--- src/rtl/rv_inst_encoder.sv ---
// Streaming RV32I encoder: turns decoded field bundles (OP, OP-IMM, BRANCH, LUI)
// into packed instruction words behind a main output register and a one-entry skid buffer.
module rv_inst_encoder #(
  parameter int CNT_W = 16,
  parameter int ERR_W = 8
) (
  input  logic              clk,
  input  logic              reset,
  input  logic              in_valid,
  output logic              in_ready,
  input  logic [1:0]        in_cls,
  input  logic [2:0]        in_funct3,
  input  logic              in_alt,
  input  logic [4:0]        in_rd,
  input  logic [4:0]        in_rs1,
  input  logic [4:0]        in_rs2,
  input  logic [31:0]       in_imm,
  output logic              out_valid,
  input  logic              out_ready,
  output logic [31:0]       out_inst,
  output logic              out_err,
  output logic [CNT_W-1:0]  enc_cnt,
  output logic [ERR_W-1:0]  err_cnt
);

  localparam logic [31:0] NOP_INST = 32'h0000_0013;

  logic [31:0]      enc_inst;
  logic             enc_err;
  logic [6:0]       f7;
  logic             imm12_ok;
  logic             imm13_ok;
  logic             is_shift;

  logic             main_valid_q, main_valid_d;
  logic [31:0]      main_inst_q, main_inst_d;
  logic             main_err_q, main_err_d;
  logic             skid_valid_q, skid_valid_d;
  logic [31:0]      skid_inst_q, skid_inst_d;
  logic             skid_err_q, skid_err_d;
  logic [CNT_W-1:0] enc_cnt_q, enc_cnt_d;
  logic [ERR_W-1:0] err_cnt_q, err_cnt_d;
  logic             accept;
  logic             xfer;

  // Field packing and legality; an illegal bundle collapses to the canonical NOP.
  always_comb begin
    f7       = in_alt ? 7'b0100000 : 7'b0000000;
    imm12_ok = (&in_imm[31:11]) | ~(|in_imm[31:11]);
    imm13_ok = (&in_imm[31:12]) | ~(|in_imm[31:12]);
    is_shift = (in_funct3 == 3'b001) || (in_funct3 == 3'b101);
    enc_inst = 32'h0;
    enc_err  = 1'b0;
    case (in_cls)
      2'd0: begin
        enc_inst = {f7, in_rs2, in_rs1, in_funct3, in_rd, 7'b0110011};
        enc_err  = in_alt && !((in_funct3 == 3'b000) || (in_funct3 == 3'b101));
      end
      2'd1: begin
        if (is_shift) begin
          enc_inst = {f7, in_imm[4:0], in_rs1, in_funct3, in_rd, 7'b0010011};
          enc_err  = (|in_imm[31:5]) || (in_alt && (in_funct3 == 3'b001));
        end else begin
          enc_inst = {in_imm[11:0], in_rs1, in_funct3, in_rd, 7'b0010011};
          enc_err  = !imm12_ok || in_alt;
        end
      end
      2'd2: begin
        enc_inst = {in_imm[12], in_imm[10:5], in_rs2, in_rs1, in_funct3,
                    in_imm[4:1], in_imm[11], 7'b1100011};
        enc_err  = in_imm[0] || !imm13_ok ||
                   (in_funct3 == 3'b010) || (in_funct3 == 3'b011);
      end
      default: begin
        enc_inst = {in_imm[31:12], in_rd, 7'b0110111};
        enc_err  = |in_imm[11:0];
      end
    endcase
    if (enc_err) enc_inst = NOP_INST;
  end

  assign accept = in_valid && !skid_valid_q;
  assign xfer   = main_valid_q && out_ready;

  // Skid only fills when main is held; in_ready therefore depends on state alone.
  always_comb begin
    main_valid_d = main_valid_q;
    main_inst_d  = main_inst_q;
    main_err_d   = main_err_q;
    skid_valid_d = skid_valid_q;
    skid_inst_d  = skid_inst_q;
    skid_err_d   = skid_err_q;
    enc_cnt_d    = enc_cnt_q;
    err_cnt_d    = err_cnt_q;
    if (xfer) begin
      enc_cnt_d = enc_cnt_q + 1'b1;
      if (main_err_q && (err_cnt_q != {ERR_W{1'b1}})) err_cnt_d = err_cnt_q + 1'b1;
      if (skid_valid_q) begin
        main_inst_d  = skid_inst_q;
        main_err_d   = skid_err_q;
        skid_valid_d = 1'b0;
      end else if (accept) begin
        main_inst_d = enc_inst;
        main_err_d  = enc_err;
      end else begin
        main_valid_d = 1'b0;
      end
    end else if (accept) begin
      if (main_valid_q) begin
        skid_valid_d = 1'b1;
        skid_inst_d  = enc_inst;
        skid_err_d   = enc_err;
      end else begin
        main_valid_d = 1'b1;
        main_inst_d  = enc_inst;
        main_err_d   = enc_err;
      end
    end
  end

  always_ff @(posedge clk) begin
    if (reset) begin
      main_valid_q <= 1'b0;
      main_inst_q  <= 32'h0;
      main_err_q   <= 1'b0;
      skid_valid_q <= 1'b0;
      skid_inst_q  <= 32'h0;
      skid_err_q   <= 1'b0;
      enc_cnt_q    <= '0;
      err_cnt_q    <= '0;
    end else begin
      main_valid_q <= main_valid_d;
      main_inst_q  <= main_inst_d;
      main_err_q   <= main_err_d;
      skid_valid_q <= skid_valid_d;
      skid_inst_q  <= skid_inst_d;
      skid_err_q   <= skid_err_d;
      enc_cnt_q    <= enc_cnt_d;
      err_cnt_q    <= err_cnt_d;
    end
  end

  assign in_ready  = ~skid_valid_q;
  assign out_valid = main_valid_q;
  assign out_inst  = main_inst_q;
  assign out_err   = main_err_q;
  assign enc_cnt   = enc_cnt_q;
  assign err_cnt   = err_cnt_q;

endmodule

--- config.mk ---
export PLATFORM = asap7
export DESIGN_NAME = rv_inst_encoder
export DESIGN_NICKNAME = d
export VERILOG_FILES = /design/src/rtl/rv_inst_encoder.sv
export SDC_FILE = /design/constraint.sdc
export NUM_CORES = 1
export LEC_CHECK = 0
export BUFFER_PORTS_ARGS = -buffer_cell BUFx2_ASAP7_75t_R
export CAP_MARGIN = 20
export CORE_MARGIN = 1
export CORE_UTILIZATION = 52
export CORNER = BC
export CTS_BUF_LIST = BUFx8_ASAP7_75t_R
export CTS_CLUSTER_SIZE = 12
export DETAILED_ROUTE_END_ITERATION = 16
export PLACE_DENSITY = 0.77
export SYNTH_ARGS = -nofsm -noshare
export SYNTH_HDL_FRONTEND = slang
export SYNTH_SLANG_ARGS = --single-unit
export TNS_END_PERCENT = 5
--- constraint.sdc ---
# times in ps, capacitances in fF
create_clock -name clk -period 240 [get_ports clk]
set_clock_uncertainty 5 [all_clocks]
set_input_delay 24 -clock clk [delete_from_list [all_inputs] [get_ports clk]]
set_output_delay 24 -clock clk [all_outputs]
set_load 1 [all_outputs]
==> impl_summary.log, run 1 <==
[metrics] CTS root buf: BUFx8_ASAP7_75t_R
[metrics] start-to-end type of the worst setup path: reg2reg
[metrics] count of placed standard cells including taps: 779
[metrics] floorplan die width: 13.93 µm
[metrics] average wire length per cell after detail routing: 2.033 µm
[metrics] total design power: 1313 µW
[metrics] detailed-routing iteration count for the pre-antenna-repair pass: 4
[metrics] fin crit share: 95.98%
[metrics] power per cell area: 15,170 nW/µm²
[metrics] remaining number of nets flagged by the antenna check after routing: 0
[metrics] initial core utilization: 53.67%
[metrics] P_leak: 0.05249 µW
[metrics] kind of start point of the critical path: flip-flop
[metrics] Worst Setup Slack, final: 9.659 ps
[metrics] Skew-Pair Late Insertion Delay: 41 ps
[metrics] final instance count without filler cells: 795
[metrics] number of failing hold endpoints at the final stage: 0
[metrics] proportion of synthesized chip area in sequential cells: 34.67%
[metrics] Syn Inst Count: 600
[metrics] wire length reported by the detailed router: 1616 µm
[metrics] CORE AREA: 137.9 µm²
[metrics] average footprint of a synthesized cell: 0.1234 µm²
[metrics] Final GP Congestion: 0.5542
[metrics] CTS tree: built
[metrics] pin count of the biggest net entering global routing: 60
[metrics] data arrival at the endpoint of the critical path: 263 ps
[metrics] per-cell via count in the routed design: 7.331
[metrics] I/O pin count: 116
[metrics] number of hold buffers added after CTS: 1
[metrics] total congestion overflow after global routing: 0
[metrics] Hold WC Path Type: in2reg
[metrics] CTS sink cnt: 88
[metrics] Cell variety after synth: 31
[metrics] TritonCTS Buffers: 9
[metrics] chip height: 13.93 µm
[metrics] number of warning messages in the yosys log: 1
[metrics] Die Area: 194.1 µm²
[metrics] setup total negative slack: 0 ps
[metrics] number of max-slew violations in the final report: 0
[metrics] Core Util, Final: 62.74%
[metrics] peak clock frequency supported by timing: 4341 MHz
[metrics] most common cell after layout, fill and taps aside: BUFx2_ASAP7_75t_R
[metrics] clock tree buffer depth: 2
[metrics] cell taking the most area after synthesis: DFFHQNx1_ASAP7_75t_R
[metrics] Syn Nets: 657
[metrics] run status: finished clean
[metrics] most used cells in the layout excluding fill and tap cells: BUFx2_ASAP7_75t_R, DFFHQNx1_ASAP7_75t_R, INVx1_ASAP7_75t_R
[metrics] antenna fix cells: 0
[metrics] unrepaired setup endpoints after global routing: false
[metrics] maximum fanout along the worst path: 6
[metrics] vias after detailed routing: 5,828
[metrics] worst setup timing slack at the placement stage: 7.620 ps
[metrics] number of maximum-capacitance violations: 0
[metrics] count of routing violations after the opening detailed-route iteration: 111
[metrics] fin nets: 762
[metrics] H-tree lvl count: 3
[metrics] clock period minus worst slack: 230.3 ps
[metrics] via count of the first global-routing pass: 5,554
[metrics] Critical Path Sink Type: flip-flop
[metrics] required time of the critical path: 272 ps
[metrics] clock-pin transition on the worst setup and hold timing paths: 14 ps
[metrics] Port Buffers: 114
[metrics] total setup buffers inserted after CTS: 0
[metrics] Least-Margin Pin Slew: 120.9 ps
[metrics] Worst slew margin: 62.23%
[metrics] top cells by area, synth: DFFHQNx1_ASAP7_75t_R, AOI221x1_ASAP7_75t_R, OR3x1_ASAP7_75t_R
[metrics] first-pass GRT wire length: 2604 µm
[metrics] number of synthesized register bits: 88
[metrics] count of final setup violators: 0
[metrics] Synth top area share: 34.67%
[metrics] Post-route DRC: 0
[metrics] number of cells upsized or downsized after cts: 0
[metrics] DP HPWL: 1227 µm
[metrics] synthesized area: 74.02 µm²
[metrics] share of final-layout standard cells stronger than drive strength 1: 37.38%
[metrics] number of filler instances in the final layout: 713
[metrics] standard-cell rows: 43
[metrics] gr usage total: 10.20%
[metrics] signed area change from the synthesized netlist to the final layout: 16.90%
[metrics] worst-case vdd ir drop: 4785 µV
-- final cells by class --
| class | instances | area [µm²] | share of cell area [%] |
|---|---|---|---|
| multi-input combinational | 386 | 41.42 | 47.87 |
| tap | 86 | 2.508 | 2.898 |
| clock inverter | 4 | 0.3499 | 0.4044 |
| inverter | 76 | 3.324 | 3.842 |
| sequential | 88 | 25.66 | 29.65 |
| tie | 1 | 0.04374 | 0.05055 |
| clock buffer | 11 | 1.925 | 2.224 |
| timing repair buffer | 143 | 11.30 | 13.06 |
-- state kept, by name (all words and copies together), names as in the netlist --
| signal | count |
|---|---|
| enc_cnt | 16 |
| err_cnt | 8 |
| out_inst | 30 |
| out_err | 1 |
| skid_inst_q | 30 |
| out_valid | 1 |
| skid_err_q | 1 |
| skid_valid_q | 1 |
-- power breakdown --
part           internal [µW]  switching [µW]  total, µW
registers                591            19.7        611
clock network            218             205        422
logic                    133             147        280
total                    941             372       1310
-- metal layers --
layer,vias to the layer above,track usage [%],wire length (µm)
M7,-,0,0
M5,0,3.189,53
M3,374,19.47,755
M6,0,0,0
M4,67,3.221,188
M2,3081,23.96,619
M1,2306,-,-
-- kinds of logic after synthesis --
logic type / Yosys count / share of synthesized area (%)
AOI/OAI and AO/OA: 152 / 26.16
xor gates and xnor gates: 7 / 1.536
buffers and inverters: 125 / 9.317
DFF: 88 / 34.67
other: 1 / 0.05909
and+or+nand+nor: 227 / 28.26
-- critical path: stages (launching register included) --
cell                  delay [ps]
DFFHQNx1_ASAP7_75t_R          41
OR4x1_ASAP7_75t_R             31
OR5x1_ASAP7_75t_R             36
OR5x1_ASAP7_75t_R             42
OR5x1_ASAP7_75t_R             39
XNOR2x1_ASAP7_75t_R           19
AND2x4_ASAP7_75t_R            14
-- synthesized netlist by cell type (all sizes together) --
library cell / n
INV: 76
AOI22: 4
BUF: 49
NAND2: 37
OR5: 3
NAND3: 1
AO32: 1
TIELO: 1
OA211: 18
AO221: 3
NOR2: 12
AND2: 12
AO21: 14
AND4: 7
OR3: 48
AOI221: 26
AND3: 30
DFFHQN: 88
NOR3: 2
OAI22: 1
AOI21: 35
AO22: 1
OA21: 37
OAI21: 11
OR4: 41
XNOR2: 6
OR2: 34
XOR2: 1
AOI211: 1
-- final timing paths --
path | start | to | slack [ps] | cells after the start
worst min-delay path | out_ready | out_valid$_SDFFE_PP0P_ | 3 | 3
worst min register to register | skid_inst_q[1]$_SDFFE_PP0P_ | skid_inst_q[1]$_SDFFE_PP0P_ | 32 | 1
worst max-delay path | enc_cnt[0]$_SDFFE_PP0P_ | enc_cnt[15]$_SDFFE_PP0P_ | 10 | 6
worst max register to register | enc_cnt[0]$_SDFFE_PP0P_ | enc_cnt[15]$_SDFFE_PP0P_ | 10 | 6
-- per-stage QoR --
step	area, µm²	hold WS [ps]
2_1_floorplan	74.02	24.28
3_3_place_gp	84.18	31.02
3_5_place_dp	84.18	31.62
4_1_cts	86.53	2.492
5_1_grt	86.53	2.698
6_report	86.53	3.096
(Power assumes the default switching activity.)
==> run 2, diff against run 1 <==
CORE_UTILIZATION = 43   (was 52)
PLACE_DENSITY = 0.66   (was 0.77)
==> run 2 against run 1 <==
Largest power group unchanged. Largest cell class unchanged. Fmax decreased by 3.8%. Register-to-register slack got worse by 9 ps. Routed wire length increased by 3.9%. Cell count increased by 2.1%. Global-route usage decreased by 1.4 points.
==> impl_summary.log, run 2 (synthesized netlist as in run 1, its figures left out) <==
[metrics] CTS root buf: BUFx8_ASAP7_75t_R
[metrics] slowest stage delay, CP: 45 ps
[metrics] count of routing violations after the opening detailed-route iteration: 101
[metrics] gr usage total: 8.821%
[metrics] P_leak: 0.05274 µW
[metrics] vias after detailed routing: 5,939
[metrics] fin crit share: 99.74%
[metrics] worst setup timing slack at the placement stage: -0.4874 ps
[metrics] final instance count without filler cells: 812
[metrics] number of max-slew violations in the final report: 0
[metrics] floorplan die width: 15.12 µm
[metrics] via count of the first global-routing pass: 5,513
[metrics] count of placed standard cells including taps: 793
[metrics] DP HPWL: 1275 µm
[metrics] wire length reported by the detailed router: 1679 µm
[metrics] TritonCTS Buffers: 9
[metrics] fin nets: 768
[metrics] standard-cell rows: 48
[metrics] M2 Routed Length: 662 µm
[metrics] Worst Setup Slack, final: 0.6208 ps
[metrics] clock-pin transition on the worst setup and hold timing paths: 14 ps
[metrics] total congestion overflow after global routing: 0
[metrics] count of final setup violators: 0
[metrics] worst-path cell with the longest stage delay: OR5x1_ASAP7_75t_R
[metrics] number of filler instances in the final layout: 897
[metrics] Skew-Pair Late Insertion Delay: 41 ps
[metrics] CORE AREA: 169.4 µm²
[metrics] CTS tree: built
[metrics] M4 routed WL: 158 µm
[metrics] unrepaired setup endpoints after global routing: true
[metrics] Die Area: 228.6 µm²
[metrics] number of cells upsized or downsized after cts: 0
[metrics] most common cell after layout, fill and taps aside: BUFx2_ASAP7_75t_R
[metrics] Least-Margin Pin Slew: 171.8 ps
[metrics] H-tree lvl count: 3
[metrics] cell area after layout: 86.98 µm²
[metrics] Hold WC Path Type: in2reg
[metrics] buffering stage count on the worst path with inverters included: 0
[metrics] critical-path cell list: OR4x1 > OR5x1 > OR5x1 > OR5x1 > XNOR2x1 > AND2x4
[metrics] data arrival at the endpoint of the critical path: 273 ps
[metrics] M3 WL: 796 µm
[metrics] number of failing hold endpoints at the final stage: 0
[metrics] maximum fanout along the worst path: 6
[metrics] remaining number of nets flagged by the antenna check after routing: 0
[metrics] category of cells accounting for the largest share of critical-path delay: simple AND/OR/NAND/NOR gates
[metrics] per-cell via count in the routed design: 7.314
[metrics] Critical Path Sink Type: flip-flop
[metrics] worst-case vdd ir drop: 4507 µV
[metrics] most used cells in the layout excluding fill and tap cells: BUFx2_ASAP7_75t_R, DFFHQNx1_ASAP7_75t_R, INVx1_ASAP7_75t_R
[metrics] required time of the critical path: 273 ps
[metrics] number of maximum-capacitance violations: 0
[metrics] most prevalent standard cell on the critical path: OR5x1_ASAP7_75t_R
[metrics] start-to-end type of the worst setup path: reg2reg
[metrics] hold slack final: 2.854 ps
[metrics] first-pass GRT wire length: 2623 µm
[metrics] Core Util, Final: 51.36%
[metrics] kind of start point of the critical path: flip-flop
[metrics] signed area change from the synthesized netlist to the final layout: 17.51%
[metrics] Worst slew margin: 46.31%
[metrics] clock period minus worst slack: 239.4 ps
[metrics] initial core utilization: 43.71%
[metrics] power per cell area: 14,870 nW/µm²
[metrics] detailed-routing iteration count for the pre-antenna-repair pass: 3
[metrics] run status: finished clean
[metrics] clock tree buffer depth: 2
[metrics] CTS sink cnt: 88
[metrics] antenna fix cells: 0
[metrics] peak clock frequency supported by timing: 4177 MHz
[metrics] chip height: 15.12 µm
[metrics] average wire length per cell after detail routing: 2.068 µm
[metrics] pin count of the biggest net entering global routing: 60
[metrics] I/O pin count: 116
[metrics] share of final-layout standard cells stronger than drive strength 1: 37.99%
[metrics] Post-route DRC: 0
[metrics] area of placed instances: 84.59 µm²
[metrics] Port Buffers: 114
[metrics] Final GP Congestion: 0.5672
## run 2: changes by cell type in the layout (fill, tap and decap cells not counted), sizes merged
cell  before  now
BUF      154  158
INV       80   83
## run 2: repair_timing
item                       in CTS  in global routing
hold buffers                    1                  0
setup endpoints to repair       0                  1
hold endpoints to repair        1                  0
setup buffers                   0                  2
## run 2: report_power, final
| group | leakage, µW | switching, µW | total, µW | internal (µW) |
|---|---|---|---|---|
| registers | 0.0144 | 18.0 | 609 | 591 |
| clock network | 0.00178 | 218 | 404 | 187 |
| logic | 0.0366 | 148 | 281 | 133 |
## run 2: layout make-up
class                           instances  area [µm²]  area share (%)
Timing Repair Buffer                  149       11.59           13.33
Tie cell                                1     0.04374         0.05028
Clock inverter                          7      0.5686          0.6537
Clock buffer                            9       1.575           1.810
Sequential cell                        88       25.66           29.50
Inverter                               76       3.324           3.822
Multi-Input combinational cell        386       41.42           47.62
Tap cell                               96       2.799           3.218
## run 2: routing by layer
| layer | up-vias | share of wire [%] | global-route usage, % |
|---|---|---|---|
| M7 | - | 0 | 0 |
| M6 | 0 | 0 | 0 |
| M5 | 0 | 3.6 | 2.831 |
| M4 | 76 | 9.4 | 2.408 |
| M3 | 371 | 47 | 17.34 |
| M2 | 3172 | 39 | 20.30 |
| M1 | 2320 | - | - |
## run 2: per-stage QoR
stage	power, µW	setup TNS, ps
final	1294	0
after global placement	905.1	0
after CTS	1298	0
after detailed placement	907.3	-0.4874
after floorplan	827.3	-0.6172
after global routing	1324	-2.768
## run 2: worst register-to-register path, stage by stage (launching register included)
cell                  delay (ps)
DFFHQNx1_ASAP7_75t_R          38
OR4x1_ASAP7_75t_R             30
OR5x1_ASAP7_75t_R             41
OR5x1_ASAP7_75t_R             46
OR5x1_ASAP7_75t_R             44
XNOR2x1_ASAP7_75t_R           19
AND2x4_ASAP7_75t_R            14
## run 2: worst paths after layout
kind | from | to | slack, ps | cells after the start
max | enc_cnt[0]$_SDFFE_PP0P_ | enc_cnt[15]$_SDFFE_PP0P_ | 0.6 | 6
min | out_ready | out_valid$_SDFFE_PP0P_ | 3 | 3
max reg2reg | enc_cnt[0]$_SDFFE_PP0P_ | enc_cnt[15]$_SDFFE_PP0P_ | 0.6 | 6
min reg2reg | skid_inst_q[1]$_SDFFE_PP0P_ | skid_inst_q[1]$_SDFFE_PP0P_ | 31 | 1
==> run 3, diff against run 2 <==
CORE_MARGIN = 2   (was 1)
PLACE_DENSITY = 0.63   (was 0.66)
clock period = 250 ps   (was 240 ps; I/O delays follow)
==> run 3 against run 2 <==
Non-clock buffer count down 3. Clock power about the same. Critical path depth is 1 higher. Utilization barely moved. Routed wire length grew 5.0%. Worst setup slack gained 5.7 ps. Flip-flop and latch count did not move. First-iteration DRC count decreased by 0.99%. Cell area hardly changed. Combinational power fell by 4%. Critical path type unchanged. Critical endpoint is now enc_cnt[13]$_SDFFE_PP0P_.
==> impl_summary.log, run 3 (synthesized netlist as in run 1, its figures left out) <==
[metrics] Worst slew margin: 66.64%
[metrics] Critical Path Start: enc_cnt[0]$_SDFFE_PP0P_
[metrics] CTS sink cnt: 88
[metrics] count of final setup violators: 0
[metrics] cell area after layout: 87.04 µm²
[metrics] clock tree buffer depth: 2
[metrics] worst-path cell with the longest stage delay: OR5x1_ASAP7_75t_R
[metrics] P_leak: 0.05251 µW
[metrics] buffering stage count on the worst path with inverters included: 1
[metrics] data arrival at the endpoint of the critical path: 273 ps
[metrics] category of cells accounting for the largest share of critical-path delay: simple AND/OR/NAND/NOR gates
[metrics] power per cell area: 14,420 nW/µm²
[metrics] count of routing violations after the opening detailed-route iteration: 100
[metrics] most common cell after layout, fill and taps aside: BUFx2_ASAP7_75t_R
[metrics] via count of the first global-routing pass: 5,328
[metrics] critical-path cell list: OR4x1 > OR5x1 > OR5x1 > BUFx3 > OR3x1 > NAND2x1 > AND3x1
[metrics] Post-route DRC: 0
[metrics] footprint of the flip-flops and latches: 25.66 µm²
[metrics] most prevalent standard cell on the critical path: OR5x1_ASAP7_75t_R
[metrics] slowest stage delay, CP: 44 ps
[metrics] Critical Path Sink Type: flip-flop
[metrics] DP HPWL: 1377 µm
[metrics] number of max-slew violations in the final report: 0
[metrics] per-cell via count in the routed design: 7.206
[metrics] standard-cell rows: 48
[metrics] antenna fix cells: 0
[metrics] first-pass GRT wire length: 2741 µm
[metrics] RR Startpoint: enc_cnt[0]$_SDFFE_PP0P_
[metrics] clock-pin transition on the worst setup and hold timing paths: 16 ps
[metrics] pin count of the biggest net entering global routing: 45
[metrics] average wire length per cell after detail routing: 2.179 µm
[metrics] worst-case vdd ir drop: 5263 µV
[metrics] run status: finished clean
[metrics] chip height: 17.12 µm
[metrics] start-to-end type of the worst setup path: reg2reg
[metrics] I/O pin count: 116
[metrics] Die Area: 293.1 µm²
[metrics] Least-Margin Pin Slew: 106.7 ps
[metrics] total congestion overflow after global routing: 0
[metrics] maximum fanout along the worst path: 5
[metrics] floorplan die width: 17.12 µm
[metrics] final instance count without filler cells: 809
[metrics] TritonCTS Buffers: 9
[metrics] share of final-layout standard cells stronger than drive strength 1: 37.73%
[metrics] H-tree lvl count: 3
[metrics] count of placed standard cells including taps: 790
[metrics] Skew-Pair Late Insertion Delay: 42 ps
[metrics] number of filler instances in the final layout: 901
[metrics] number of maximum-capacitance violations: 0
[metrics] kind of start point of the critical path: flip-flop
[metrics] fin nets: 765
[metrics] Final GP Congestion: 0.5576
[metrics] signed area change from the synthesized netlist to the final layout: 17.59%
[metrics] gr usage total: 7.010%
[metrics] start point of the worst hold path: out_ready
[metrics] vias after detailed routing: 5,830
[metrics] Port Buffers: 114
[metrics] area of placed instances: 84.33 µm²
[metrics] unrepaired setup endpoints after global routing: false
[metrics] peak clock frequency supported by timing: 4104 MHz
[metrics] CORE AREA: 169.4 µm²
[metrics] required time of the critical path: 279 ps
[metrics] CTS root buf: BUFx8_ASAP7_75t_R
[metrics] number of failing hold endpoints at the final stage: 0
[metrics] remaining number of nets flagged by the antenna check after routing: 0
[metrics] initial core utilization: 43.71%
[metrics] clock period minus worst slack: 243.6 ps
[metrics] fin crit share: 97.46%
[metrics] area of the multi-input gates: 41.42 µm²
[metrics] worst setup timing slack at the placement stage: 2.843 ps
[metrics] Hold WC Path Type: in2reg
[metrics] wire length reported by the detailed router: 1763 µm
[metrics] detailed-routing iteration count for the pre-antenna-repair pass: 3
[metrics] CTS tree: built
[metrics] number of cells upsized or downsized after cts: 0
[metrics] setup total negative slack: 0 ps
[metrics] most used cells in the layout excluding fill and tap cells: BUFx2_ASAP7_75t_R, DFFHQNx1_ASAP7_75t_R, INVx1_ASAP7_75t_R
[metrics] Worst Setup Slack, final: 6.351 ps
[run 3: through the flow]
stage | hold WS, ps | util [%] | total power [µW]
after floorplan | 25.28 | - | 794.2
after global placement | 31.03 | 49.79 | 870.0
after detailed placement | 31.40 | 49.79 | 871.4
after CTS | 2.306 | 51.29 | 1261
after global routing | 1.924 | 51.39 | 1287
final | 2.419 | 51.39 | 1255
[run 3: per-layer routing]
| metal | share of wire [%] | wire length (µm) | track usage, % |
|---|---|---|---|
| M2 | 41 | 729 | 16.16 |
| M3 | 45 | 797 | 13.04 |
| M4 | 10 | 180 | 3.115 |
| M5 | 3.1 | 55 | 1.902 |
| M6 | 0 | 0 | 0 |
| M7 | 0 | 0 | 0 |
[run 3: worst register-to-register path, delay by kind of cell, from the launching register on]
family / cells / stage delay [ps]
flip-flops: 1 / 42
AND/OR/NAND/NOR: 6 / 168
buffers and inverters: 1 / 19
[run 3: power by group]
part	switching, µW	internal [µW]
Clock	206	195
Combinational	143	126
Sequential	17.6	567
Total	367	888
[run 3: final timing paths]
| path | slack [ps] | cells past startpoint | to |
|---|---|---|---|
| max | 6 | 7 | enc_cnt[13]$_SDFFE_PP0P_ |
| min | 2 | 3 | out_valid$_SDFFE_PP0P_ |
| max reg2reg | 6 | 7 | enc_cnt[13]$_SDFFE_PP0P_ |
| min reg2reg | 32 | 1 | skid_inst_q[1]$_SDFFE_PP0P_ |
[run 3: what timing repair did]
item / in CTS / in global routing
setup buffers: 0 / 2
hold endpoints to repair: 1 / 0
hold buffers: 1 / 0
endpoints found under the setup margin: 0 / 1
[run 3: layout make-up]
cell class / instances / share of cell area [%]
tap: 96 / 3.216
inverter: 76 / 3.819
clock buffer: 10 / 2.010
tie: 1 / 0.05025
sequential: 88 / 29.48
clock inverter: 6 / 0.8208
multi-input combinational: 386 / 47.59
timing repair buffer: 146 / 13.02
